File: src/rtl/cpu_defs.sv
// Shared CPU definitions: opcodes, instruction field layout, fetch FSM encoding.
package cpu_defs;

  localparam int unsigned XLEN   = 32;
  localparam int unsigned OP_W   = 6;
  localparam int unsigned REG_W  = 5;
  localparam int unsigned IMM_W  = 16;
  localparam int unsigned FUNC_W = 11;
  localparam int unsigned JIDX_W = 26;
  localparam int unsigned CNT_W  = 4;

  localparam int unsigned OP_LSB   = 26;
  localparam int unsigned RS_LSB   = 21;
  localparam int unsigned RT_LSB   = 16;
  localparam int unsigned RD_LSB   = 11;
  localparam int unsigned IMM_LSB  = 0;
  localparam int unsigned FUNC_LSB = 0;
  localparam int unsigned JIDX_LSB = 0;

  localparam logic [OP_W-1:0] OP_J   = 6'b000000;
  localparam logic [OP_W-1:0] OP_BEQ = 6'b000010;
  localparam logic [OP_W-1:0] OP_ALU = 6'b000100;
  localparam logic [OP_W-1:0] OP_SW  = 6'b001100;
  localparam logic [OP_W-1:0] OP_LW  = 6'b001110;

  typedef enum logic [3:0] {
    FS_IDLE = 4'b0001,
    FS_REQ  = 4'b0010,
    FS_WAIT = 4'b0100,
    FS_ERR  = 4'b1000
  } fetch_state_e;

  // Deferred PC update captured while a fetch is in flight.
  typedef struct packed {
    logic            sel;
    logic [XLEN-1:0] target;
  } pc_upd_t;

endpackage

File: src/rtl/instr_fetch_unit_if.sv
// Instruction memory read channel (req/ack handshake).
interface instr_fetch_unit_if;
  import cpu_defs::*;

  logic            imem_req;
  logic [XLEN-1:0] imem_addr;
  logic            imem_ack;
  logic [XLEN-1:0] imem_rdata;

  modport master (output imem_req, output imem_addr, input imem_ack, input imem_rdata);
  modport slave  (input imem_req, input imem_addr, output imem_ack, output imem_rdata);

endinterface

File: src/rtl/instr_fetch_unit_pc_reg.sv
// Program counter with deferred-update latch and branch target alignment check.
module pc_reg
  import cpu_defs::*;
#(
  parameter logic [XLEN-1:0] RESET_PC = '0
) (
  input  logic            clk,
  input  logic            reset,
  input  logic            renew,
  input  logic            sel,
  input  logic [XLEN-1:0] target,
  input  logic            hold,
  output logic [XLEN-1:0] pc,
  output logic [XLEN-1:0] npc,
  output logic            misalign_c
);

  logic [XLEN-1:0] pc_q, pc_d;
  logic            pend_q, pend_d;
  pc_upd_t         pend_upd_q, pend_upd_d;
  pc_upd_t         new_upd, cur_upd;

  always_comb begin
    pc_d           = pc_q;
    pend_d         = pend_q;
    pend_upd_d     = pend_upd_q;
    new_upd.sel    = sel;
    new_upd.target = {target[XLEN-1:2], 2'b00};
    cur_upd        = renew ? new_upd : pend_upd_q;
    // While a fetch holds the address, park the newest request instead of applying it.
    if (renew && hold) begin
      pend_d     = 1'b1;
      pend_upd_d = new_upd;
    end else if (!hold && (renew || pend_q)) begin
      pc_d   = cur_upd.sel ? cur_upd.target : pc_q + XLEN'(4);
      pend_d = 1'b0;
    end
  end

  always_ff @(posedge clk or negedge reset) begin
    if (!reset) begin
      pc_q       <= RESET_PC;
      pend_q     <= 1'b0;
      pend_upd_q <= '0;
    end else begin
      pc_q       <= pc_d;
      pend_q     <= pend_d;
      pend_upd_q <= pend_upd_d;
    end
  end

  assign pc         = pc_q;
  assign npc        = pc_q + XLEN'(4);
  assign misalign_c = renew && sel && (target[1:0] != 2'b00);

endmodule

File: src/rtl/instr_fetch_unit.sv
// Fetch stage: PC, instruction register, imem req/ack FSM and fixed-field decode.
module instr_fetch_unit
  import cpu_defs::*;
#(
  parameter logic [XLEN-1:0] RESET_PC  = 32'h0000_0000,
  parameter logic [XLEN-1:0] NOP_INSTR = 32'h1000_0000,
  parameter int unsigned     TIMEOUT   = 15
) (
  input  logic                clk,
  input  logic                reset,
  input  logic                ir_write,
  input  logic                renew_pc,
  input  logic                next_address_select,
  input  logic [XLEN-1:0]     branch_target,
  instr_fetch_unit_if.master  imem,
  output logic [XLEN-1:0]     pc,
  output logic [XLEN-1:0]     npc,
  output logic [XLEN-1:0]     instruction,
  output logic [OP_W-1:0]     op_code,
  output logic [REG_W-1:0]    rs,
  output logic [REG_W-1:0]    rt,
  output logic [REG_W-1:0]    rd,
  output logic [IMM_W-1:0]    imm16,
  output logic [FUNC_W-1:0]   alu_func,
  output logic [JIDX_W-1:0]   jump_index,
  output logic                instr_valid,
  output logic                fetch_busy,
  output logic                fetch_error
);

  fetch_state_e     state_q, state_d;
  logic [CNT_W-1:0] cnt_q, cnt_d;
  logic             armed_q, armed_d;
  logic             defer_q, defer_d;
  logic [XLEN-1:0]  ir_q, ir_d;
  logic             valid_q, valid_d;
  logic             busy_q, busy_d;
  logic             err_q, err_d;
  logic             in_flight_c, hold_c, misalign_c, launch_c;

  assign in_flight_c = (state_q == FS_REQ) || (state_q == FS_WAIT);
  assign hold_c      = (state_q == FS_ERR) || (in_flight_c && !imem.imem_ack);

  pc_reg #(.RESET_PC(RESET_PC)) u_pc_reg (
    .clk        (clk),
    .reset      (reset),
    .renew      (renew_pc),
    .sel        (next_address_select),
    .target     (branch_target),
    .hold       (hold_c),
    .pc         (pc),
    .npc        (npc),
    .misalign_c (misalign_c)
  );

  always_comb begin
    state_d  = state_q;
    cnt_d    = cnt_q;
    defer_d  = defer_q;
    ir_d     = ir_q;
    valid_d  = 1'b0;
    err_d    = err_q | misalign_c;
    launch_c = 1'b0;
    unique case (state_q)
      FS_IDLE: begin
        // A same-edge PC update wins; the fetch launches one cycle later from the new PC.
        if ((ir_write && armed_q) || defer_q) begin
          if (renew_pc) begin
            defer_d = 1'b1;
          end else begin
            launch_c = 1'b1;
            defer_d  = 1'b0;
            cnt_d    = '0;
            state_d  = FS_REQ;
          end
        end
      end
      FS_REQ, FS_WAIT: begin
        if (imem.imem_ack) begin
          ir_d    = imem.imem_rdata;
          valid_d = 1'b1;
          state_d = FS_IDLE;
        end else if ((5'(cnt_q) + 5'd1) == 5'(TIMEOUT)) begin
          err_d   = 1'b1;
          state_d = FS_ERR;
        end else begin
          cnt_d   = cnt_q + CNT_W'(1);
          state_d = FS_WAIT;
        end
      end
      FS_ERR: ;
      default: state_d = FS_IDLE;
    endcase
    busy_d  = (state_d == FS_REQ) || (state_d == FS_WAIT);
    armed_d = !ir_write ? 1'b1 : (launch_c ? 1'b0 : armed_q);
  end

  always_ff @(posedge clk or negedge reset) begin
    if (!reset) begin
      state_q <= FS_IDLE;
      cnt_q   <= '0;
      armed_q <= 1'b1;
      defer_q <= 1'b0;
      ir_q    <= NOP_INSTR;
      valid_q <= 1'b0;
      busy_q  <= 1'b0;
      err_q   <= 1'b0;
    end else begin
      state_q <= state_d;
      cnt_q   <= cnt_d;
      armed_q <= armed_d;
      defer_q <= defer_d;
      ir_q    <= ir_d;
      valid_q <= valid_d;
      busy_q  <= busy_d;
      err_q   <= err_d;
    end
  end

  assign imem.imem_req  = busy_q;
  assign imem.imem_addr = pc;
  assign fetch_busy     = busy_q;
  assign instr_valid    = valid_q;
  assign fetch_error    = err_q;
  assign instruction    = ir_q;

  assign op_code    = ir_q[OP_LSB +: OP_W];
  assign rs         = ir_q[RS_LSB +: REG_W];
  assign rt         = ir_q[RT_LSB +: REG_W];
  assign rd         = ir_q[RD_LSB +: REG_W];
  assign imm16      = ir_q[IMM_LSB +: IMM_W];
  assign alu_func   = ir_q[FUNC_LSB +: FUNC_W];
  assign jump_index = ir_q[JIDX_LSB +: JIDX_W];

endmodule

File: src/flat_wrapper.sv
// flat-port wrapper written by rule: the top's interface ports become plain ports
module instr_fetch_unit_flat import cpu_defs::*;
#(
  parameter logic [XLEN-1:0] RESET_PC  = 32'h0000_0000,
  parameter logic [XLEN-1:0] NOP_INSTR = 32'h1000_0000,
  parameter int unsigned     TIMEOUT   = 15
)
  (clk, reset, ir_write, renew_pc, next_address_select, branch_target, pc, npc, instruction, op_code, rs, rt, rd, imm16, alu_func, jump_index, instr_valid, fetch_busy, fetch_error, imem_imem_req, imem_imem_addr, imem_imem_ack, imem_imem_rdata);
  instr_fetch_unit_if imem_i ();
  input  logic clk;
  input  logic reset;
  input  logic ir_write;
  input  logic renew_pc;
  input  logic next_address_select;
  input  logic [XLEN-1:0] branch_target;
  output logic [XLEN-1:0] pc;
  output logic [XLEN-1:0] npc;
  output logic [XLEN-1:0] instruction;
  output logic [OP_W-1:0] op_code;
  output logic [REG_W-1:0] rs;
  output logic [REG_W-1:0] rt;
  output logic [REG_W-1:0] rd;
  output logic [IMM_W-1:0] imm16;
  output logic [FUNC_W-1:0] alu_func;
  output logic [JIDX_W-1:0] jump_index;
  output logic instr_valid;
  output logic fetch_busy;
  output logic fetch_error;
  output wire logic [$bits(imem_i.imem_req)-1:0] imem_imem_req;
  output wire logic [$bits(imem_i.imem_addr)-1:0] imem_imem_addr;
  input wire logic [$bits(imem_i.imem_ack)-1:0] imem_imem_ack;
  input wire logic [$bits(imem_i.imem_rdata)-1:0] imem_imem_rdata;
  assign imem_imem_req = imem_i.imem_req;
  assign imem_imem_addr = imem_i.imem_addr;
  assign imem_i.imem_ack = imem_imem_ack;
  assign imem_i.imem_rdata = imem_imem_rdata;
  instr_fetch_unit #(.RESET_PC(RESET_PC), .NOP_INSTR(NOP_INSTR), .TIMEOUT(TIMEOUT)) u_core (.clk(clk), .reset(reset), .ir_write(ir_write), .renew_pc(renew_pc), .next_address_select(next_address_select), .branch_target(branch_target), .imem(imem_i), .pc(pc), .npc(npc), .instruction(instruction), .op_code(op_code), .rs(rs), .rt(rt), .rd(rd), .imm16(imm16), .alu_func(alu_func), .jump_index(jump_index), .instr_valid(instr_valid), .fetch_busy(fetch_busy), .fetch_error(fetch_error));
endmodule
File: config.mk
export PLATFORM = ihp-sg13g2
export DESIGN_NAME = instr_fetch_unit_flat
export DESIGN_NICKNAME = d
export VERILOG_FILES = /design/src/rtl/cpu_defs.sv /design/src/rtl/instr_fetch_unit_if.sv /design/src/rtl/instr_fetch_unit_pc_reg.sv /design/src/rtl/instr_fetch_unit.sv /design/src/flat_wrapper.sv
export SDC_FILE = /design/constraint.sdc
export NUM_CORES = 1
export LEC_CHECK = 0
export BUFFER_PORTS_ARGS = -buffer_cell sg13g2_buf_2
export CAP_MARGIN = 20
export CELL_PAD_IN_SITES_DETAIL_PLACEMENT = 1
export CELL_PAD_IN_SITES_GLOBAL_PLACEMENT = 1
export CORE_MARGIN = 35
export CORE_UTILIZATION = 35
export DETAILED_ROUTE_END_ITERATION = 8
export PLACE_DENSITY = 0.9
export SLEW_MARGIN = 20
export SYNTH_ARGS = -nofsm -noshare
export SYNTH_HDL_FRONTEND = slang
export SYNTH_SLANG_ARGS = --single-unit
File: constraint.sdc
create_clock -name clk -period 1.4 [get_ports clk]
set_clock_uncertainty 0.15 [all_clocks]
set_input_delay 0.14 -clock clk [delete_from_list [all_inputs] [get_ports clk]]
set_output_delay 0.14 -clock clk [all_outputs]
set_load 0.03 [all_outputs]
* Yosys cells after proc, flatten, opt, wreduce, memory -nomap -nowiden
Cells that the tools add are included.
** Operators by class
- $lt $le $gt $ge :: 0
- Shifts and indexed selects :: 0
- Bitwise gates (word level) :: 2
- Reduce and logical (&&, ||, !) cells :: 21
- Eq/ne operators :: 12
- Multiply operators :: 0
- Divide/modulo/power cells :: 0
- Add/subtract/negate cells :: 3
- Muxes and demuxes :: 25
** Operators with widths (number)
- $mux 33 :: 1
- $add 32x3->32 const B :: 1
- $mux 32 :: 1
- $mux 4 :: 8
- $mux 1 :: 13
- $pmux 4 s3 :: 1
- $eq 4x2->1 const B :: 2
- $eq 4x3->1 const B :: 2
- $pmux 4 s2 :: 1
- $logic_and 1x1->1 :: 6
- $ne 2x2->1 const B :: 3
- $reduce_and 2->1 :: 3
- $reduce_bool 2->1 :: 3
- $add 4x1->5 const B :: 1
- $eq 5x4->1 const B :: 1
- $logic_or 1x1->1 :: 5
- $reduce_and 5->1 :: 1
- $add 4x1->4 const B :: 1
- $eq 4x1->1 const B :: 1
- $eq 4x4->1 const B :: 1
- $ne 2x1->1 const B :: 2
- $logic_not 1->1 :: 2
- $reduce_or 2->1 :: 1
- $not 1->1 :: 1
- $or 1x1->1 :: 1
** Word-level totals
- ROM bits :: 0
- Memories :: 0
- Bits of input ports :: 70
- Bits in registers :: 109
- Bits in latches :: 0
- Word-level logic and storage cells :: 75
- Memory bits (writable) :: 0

* Depth between registers and ports, before layout
- Word-level depth :: 8
- Depth in mapped cells :: 8
- Mapped depth without buffers :: 5

* Cells and area by module
A second synthesis with hierarchy kept.
** Second synthesis, totals
- Cells, all modules :: 690
- Area total of the unflattened synthesis :: 11207.0 µm²
** Modules (own cells, without submodules)
- pc_reg :: times used 1, cells each 437, area an instance 6888.8 µm²
- instr_fetch_unit :: times used 1, cells each 253, area an instance 4318.2 µm²

* Least setup slack after synthesis
Ideal clock, no wire load.
- Kind :: register to register
- From :: reg u_core.u_pc_reg.pc_q[2], in the netlist u_core.u_pc_reg.pc[2]
- To :: reg u_core.u_pc_reg.pc_q[21], in the netlist u_core.u_pc_reg.pc[21]
- Period minus slack after synthesis :: 1.714 ns
- Cell stages (with the launch flop) :: 9
- Data required time :: 1.131 ns
- Path buffers :: 3
- Slack :: -0.314 ns
- Arrival time :: 1.445 ns
- Cells stage by stage :: dfrbpq_1 -> buf_8 -> and4_1 -> buf_8 -> and4_1 -> buf_2 -> nand3_1 -> xnor2_1 -> a21o_1
** Between the ends
- Cells in the longest elaborated chain, start to end :: 2
** Ends and longest elaborated chain
- from (decl) :: line instr_fetch_unit_pc_reg.sv:18 : logic [XLEN-1:0] pc_q, pc_d;
- from (signal assigned) :: line instr_fetch_unit_pc_reg.sv:46 : pc_q <= pc_d;
- $add 32x3->32
- named net npc[21] :: line flat_wrapper.sv:17 : output logic [XLEN-1:0] npc;
- $mux 32 :: line instr_fetch_unit_pc_reg.sv:35 : pc_d = cur_upd.sel ? cur_upd.target : pc_q + XLEN'(4);
The timed path passes the listed nets, and every way through them passes these cells.
A chain may end at the register's enable or synchronous reset.

* Worst setup path after layout
- From :: reg u_core.u_pc_reg.pc_q[17], in the netlist u_core.u_pc_reg.pc[17]
- To :: out npc[29]
** Between the ends
- Cells in the longest elaborated chain, start to end :: 1
** Ends and longest elaborated chain
- $add 32x3->32 :: line instr_fetch_unit_pc_reg.sv:53 : assign npc = pc_q + XLEN'(4);
- to (decl) :: line flat_wrapper.sv:17
No other way between the ends.

==> results summary <==
The run finished, with violations left. The final reports fail on max-fanout violations, negative setup slack. The post-route DRC violation count came out at 0. Pin placement for this block handled 276 I/O pins. The overall fraction of global-route tracks in use came out at 9.33%. The total setup violations reported at the end of the flow came out at 52.

After detailed placement, the total cell area comes to 0.0138 mm2. The count of TritonRoute iterations in the first routing pass is 4. The XOR/XNOR share of the synthesized area came out at 3.47%.

The count of endpoints failing hold in the final timing report is 0. The number of max-cap violations came out at 0. The clock tree from TritonCTS is built.

Relative to the synthesized area, the layout overhead comes to 53.5%. The maximum clock path buffer count is 2. The count of routing violations after the opening detailed-route iteration came out at 616. STA puts the critical path data arrival time at 1.69 ns. The via count normalized by instance count came out at 6.47.

Of all nets on the critical path, the largest fanout is 5. In this run the worst hold path is classified as primary input to async pin. The first global-routing pass estimated 63.1 mm of wire. For the worst-skew pair, the clock arrives at the later sink with an insertion delay of 0.31 ns. The count of final max-slew check failures is 0.

The number of standard cells after synthesis is 702. The library cell used most frequently in the layout, excluding fill and tap cells, is buf_2. The number of standard-cell rows in the floorplan came out at 46. For this run, the number of Yosys warnings is 1. A synthesized cell averages 16.1 um2. Across all setup checks in the final design, the least slack found is -0.582 ns.

Detailed routing placed a total of 4.21 mm of wire on Metal4. In this run, synthesis produced a sequential element count of 107. The total power draw is 19.1 mW. The compound-gate portion of the synthesized area came out at 10.4%. The remaining antenna violation count after routing is 0. The worst-margin pin slew came out at 0.302 ns. The height of the chip came out at 250 um. The effective utilization at floorplan came out at 36.2%. The multiplexer share of the synthesized area came out at 11.4%. The maximum resistive drop on vdd is 25.6 mV. Dividing the final minimum period by the clock period gives 142%.

The distinct cell type count after synthesis came out at 33. Summed over all layers, the routed wires come to 49.9 mm. The number of well-tap cells placed came out at 0. The post-synthesis sequential area ratio came out at 46.4%. The register with the most flip-flops in the layout has 32 of them. The fmax came out at 505 MHz. The tree is rooted in a buf_8. The category of the most critical setup path is flip-flop to output pin. Entering global routing, the biggest net connects 17 pins. The quantity of I/O buffers inserted on ports is 269. After filler insertion, the fill cell instance count of the layout stands at 2066. The core footprint is 0.0312 mm2. The number of antenna repair diodes is 0. The die width is 250 um. The floorplan step defined a die boundary enclosing 0.0623 mm2.

The final layout contains 1172 nets. Summed over all cells, the static leakage comes to 906 nW. The average routed wire per standard cell is 44.8 um. The total negative slack for setup checks is -13.71 ns.

The total power density per cell area came out at 1100 mW/mm2. STA classifies the critical path startpoint as a flip-flop. The sum of overflow across all layers after global routing is 0.

The deepest level of the CTS H-tree is 4. The max-slew headroom at the worst pin came out at 88.0%. The global placement routability congestion is 0.574. Once detailed placement completed, the half-perimeter wirelength came to 32.4 mm.

The area of the mapped netlist is 0.0113 mm2. The post-CTS clock slew at the launch and capture registers of the worst setup and hold paths came out at 0.03 ns. The routed length on Metal2 is 28.6 mm. The proportion of layout cells with a drive suffix above 1 came out at 40.3%.

TritonCTS created 17 clock buffers. The max-fanout violation count is 1. By area, the combinational part of the netlist is dominated by simple AND/OR/NAND/NOR gates.

The worst setup path is captured at an output pin. The cell area after layout is 0.0173 mm2. The number of vias in the routed layout came out at 7209.

Setup repair after global routing could not meet its margin everywhere. The Metal3 wire length came out at 17.1 mm. The number of antenna violations at the first check in global routing came out at 0.

For the worst setup path, the data required time is 1.11 ns. The simple-gate share of the synthesized area is 15.1%. In the layout the commonest cells are 289 x buf_2, 106 x buf_1, 87 x dfrbpq_1. The count of clock tree sinks came out at 107.

Counting I/O delays and the setup requirement, the final critical path takes 1.98 ns. The number of global-route vias before repair is 6962.
-- worst max-delay path, cell delays in order (launching register included) --
cell	delay, ns
dfrbpq_1	0.19
buf_2	0.12
buf_1	0.13
nand4_1	0.18
buf_4	0.13
nor4_2	0.23
xnor2_1	0.22
buf_2	0.17
-- cell type report --
cell class                      instances  area, um2  area share [%]
Timing Repair Buffer                  534       6240            36.0
Sequential cell                       107       5280            30.4
Multi-Input combinational cell        395       4710            27.2
Clock buffer                           27        822            4.74
Inverter                               41        225            1.30
Tie cell                                6       43.5           0.251
Clock inverter                          5       27.2           0.157
-- report_power, final --
part	total, mW	internal [mW]	switching (mW)
registers	6.85	6.07	0.786
logic	9.42	3.53	5.89
clock network	2.80	1.80	1.00
-- layer usage --
metal	global-route usage (%)	share of wire, %
Metal2	26.5	57
Metal3	11.6	34
Metal4	0.899	8.4
Metal5	0	0.066
-- per-stage QoR --
step                      cells  util, %  setup WS [ns]  hold slack (ns)
after floorplan             707        -         -0.206           0.0713
after global placement      953     44.1         0.0149            0.121
after detailed placement    954     44.1        -0.0335            0.128
after CTS                  1096     52.6         -0.410        0.0000636
after global routing       1115     55.6         -0.690         -0.00119
final                      1115     55.6         -0.582           0.0204
-- Yosys cell counts, drive strengths merged --
cell	instances	area (um2)
or2	8	72.6
inv	41	225
a22oi	24	260
nand4	15	163
and2	11	99.8
a221oi	2	29.0
buf	158	1270
tielo	1	7.26
a21o	14	178
nand3	24	218
nor2b	8	72.6
and3	1	12.7
xnor2	25	363
nor4	8	131
dfrbpq	107	5240
nand2	41	301
or4	1	14.5
a21oi	23	214
mux2	71	1290
and4	12	174
nand2b	24	218
o21ai	54	490
xor2	2	29.0
nand3b	2	25.4
nor2	15	109
nor3	10	90.7
-- cells by family after synthesis --
family	Yosys count
mux	71
flops	107
xor+xnor	27
simple gates	180
buf+inv	199
other cells	1
compound gates	117
-- path summary, 6_finish.rpt --
check,start,endpoint,slack (ns),cells after the start
setup / recovery,u_core.u_pc_reg.pc[17],npc[29],-0.58,7
hold / removal,reset,u_core.u_pc_reg.pc[23],0.02,1
setup reg to reg,u_core.u_pc_reg.pc[8],u_core.u_pc_reg.pc[17],-0.31,11
hold reg to reg,u_core.defer_q,u_core.defer_q,0.13,2
max in group asynchronous,reset,u_core.instruction[16],0.57,4
min in group clk,imem_imem_ack,u_core.fetch_error,0.07,4
-- timing repair --
| action | 4_1_cts | 5_1_grt |
|---|---|---|
| hold buffers | 67 | 0 |
| resized for setup | 67 | 106 |
| endpoints found under the hold margin | 74 | 0 |
| cloned | 0 | 0 |
| pin swaps | 33 | 62 |
| setup buffers | 48 | 55 |
| setup endpoints to repair | 76 | 120 |
(Power assumes the default switching activity.)
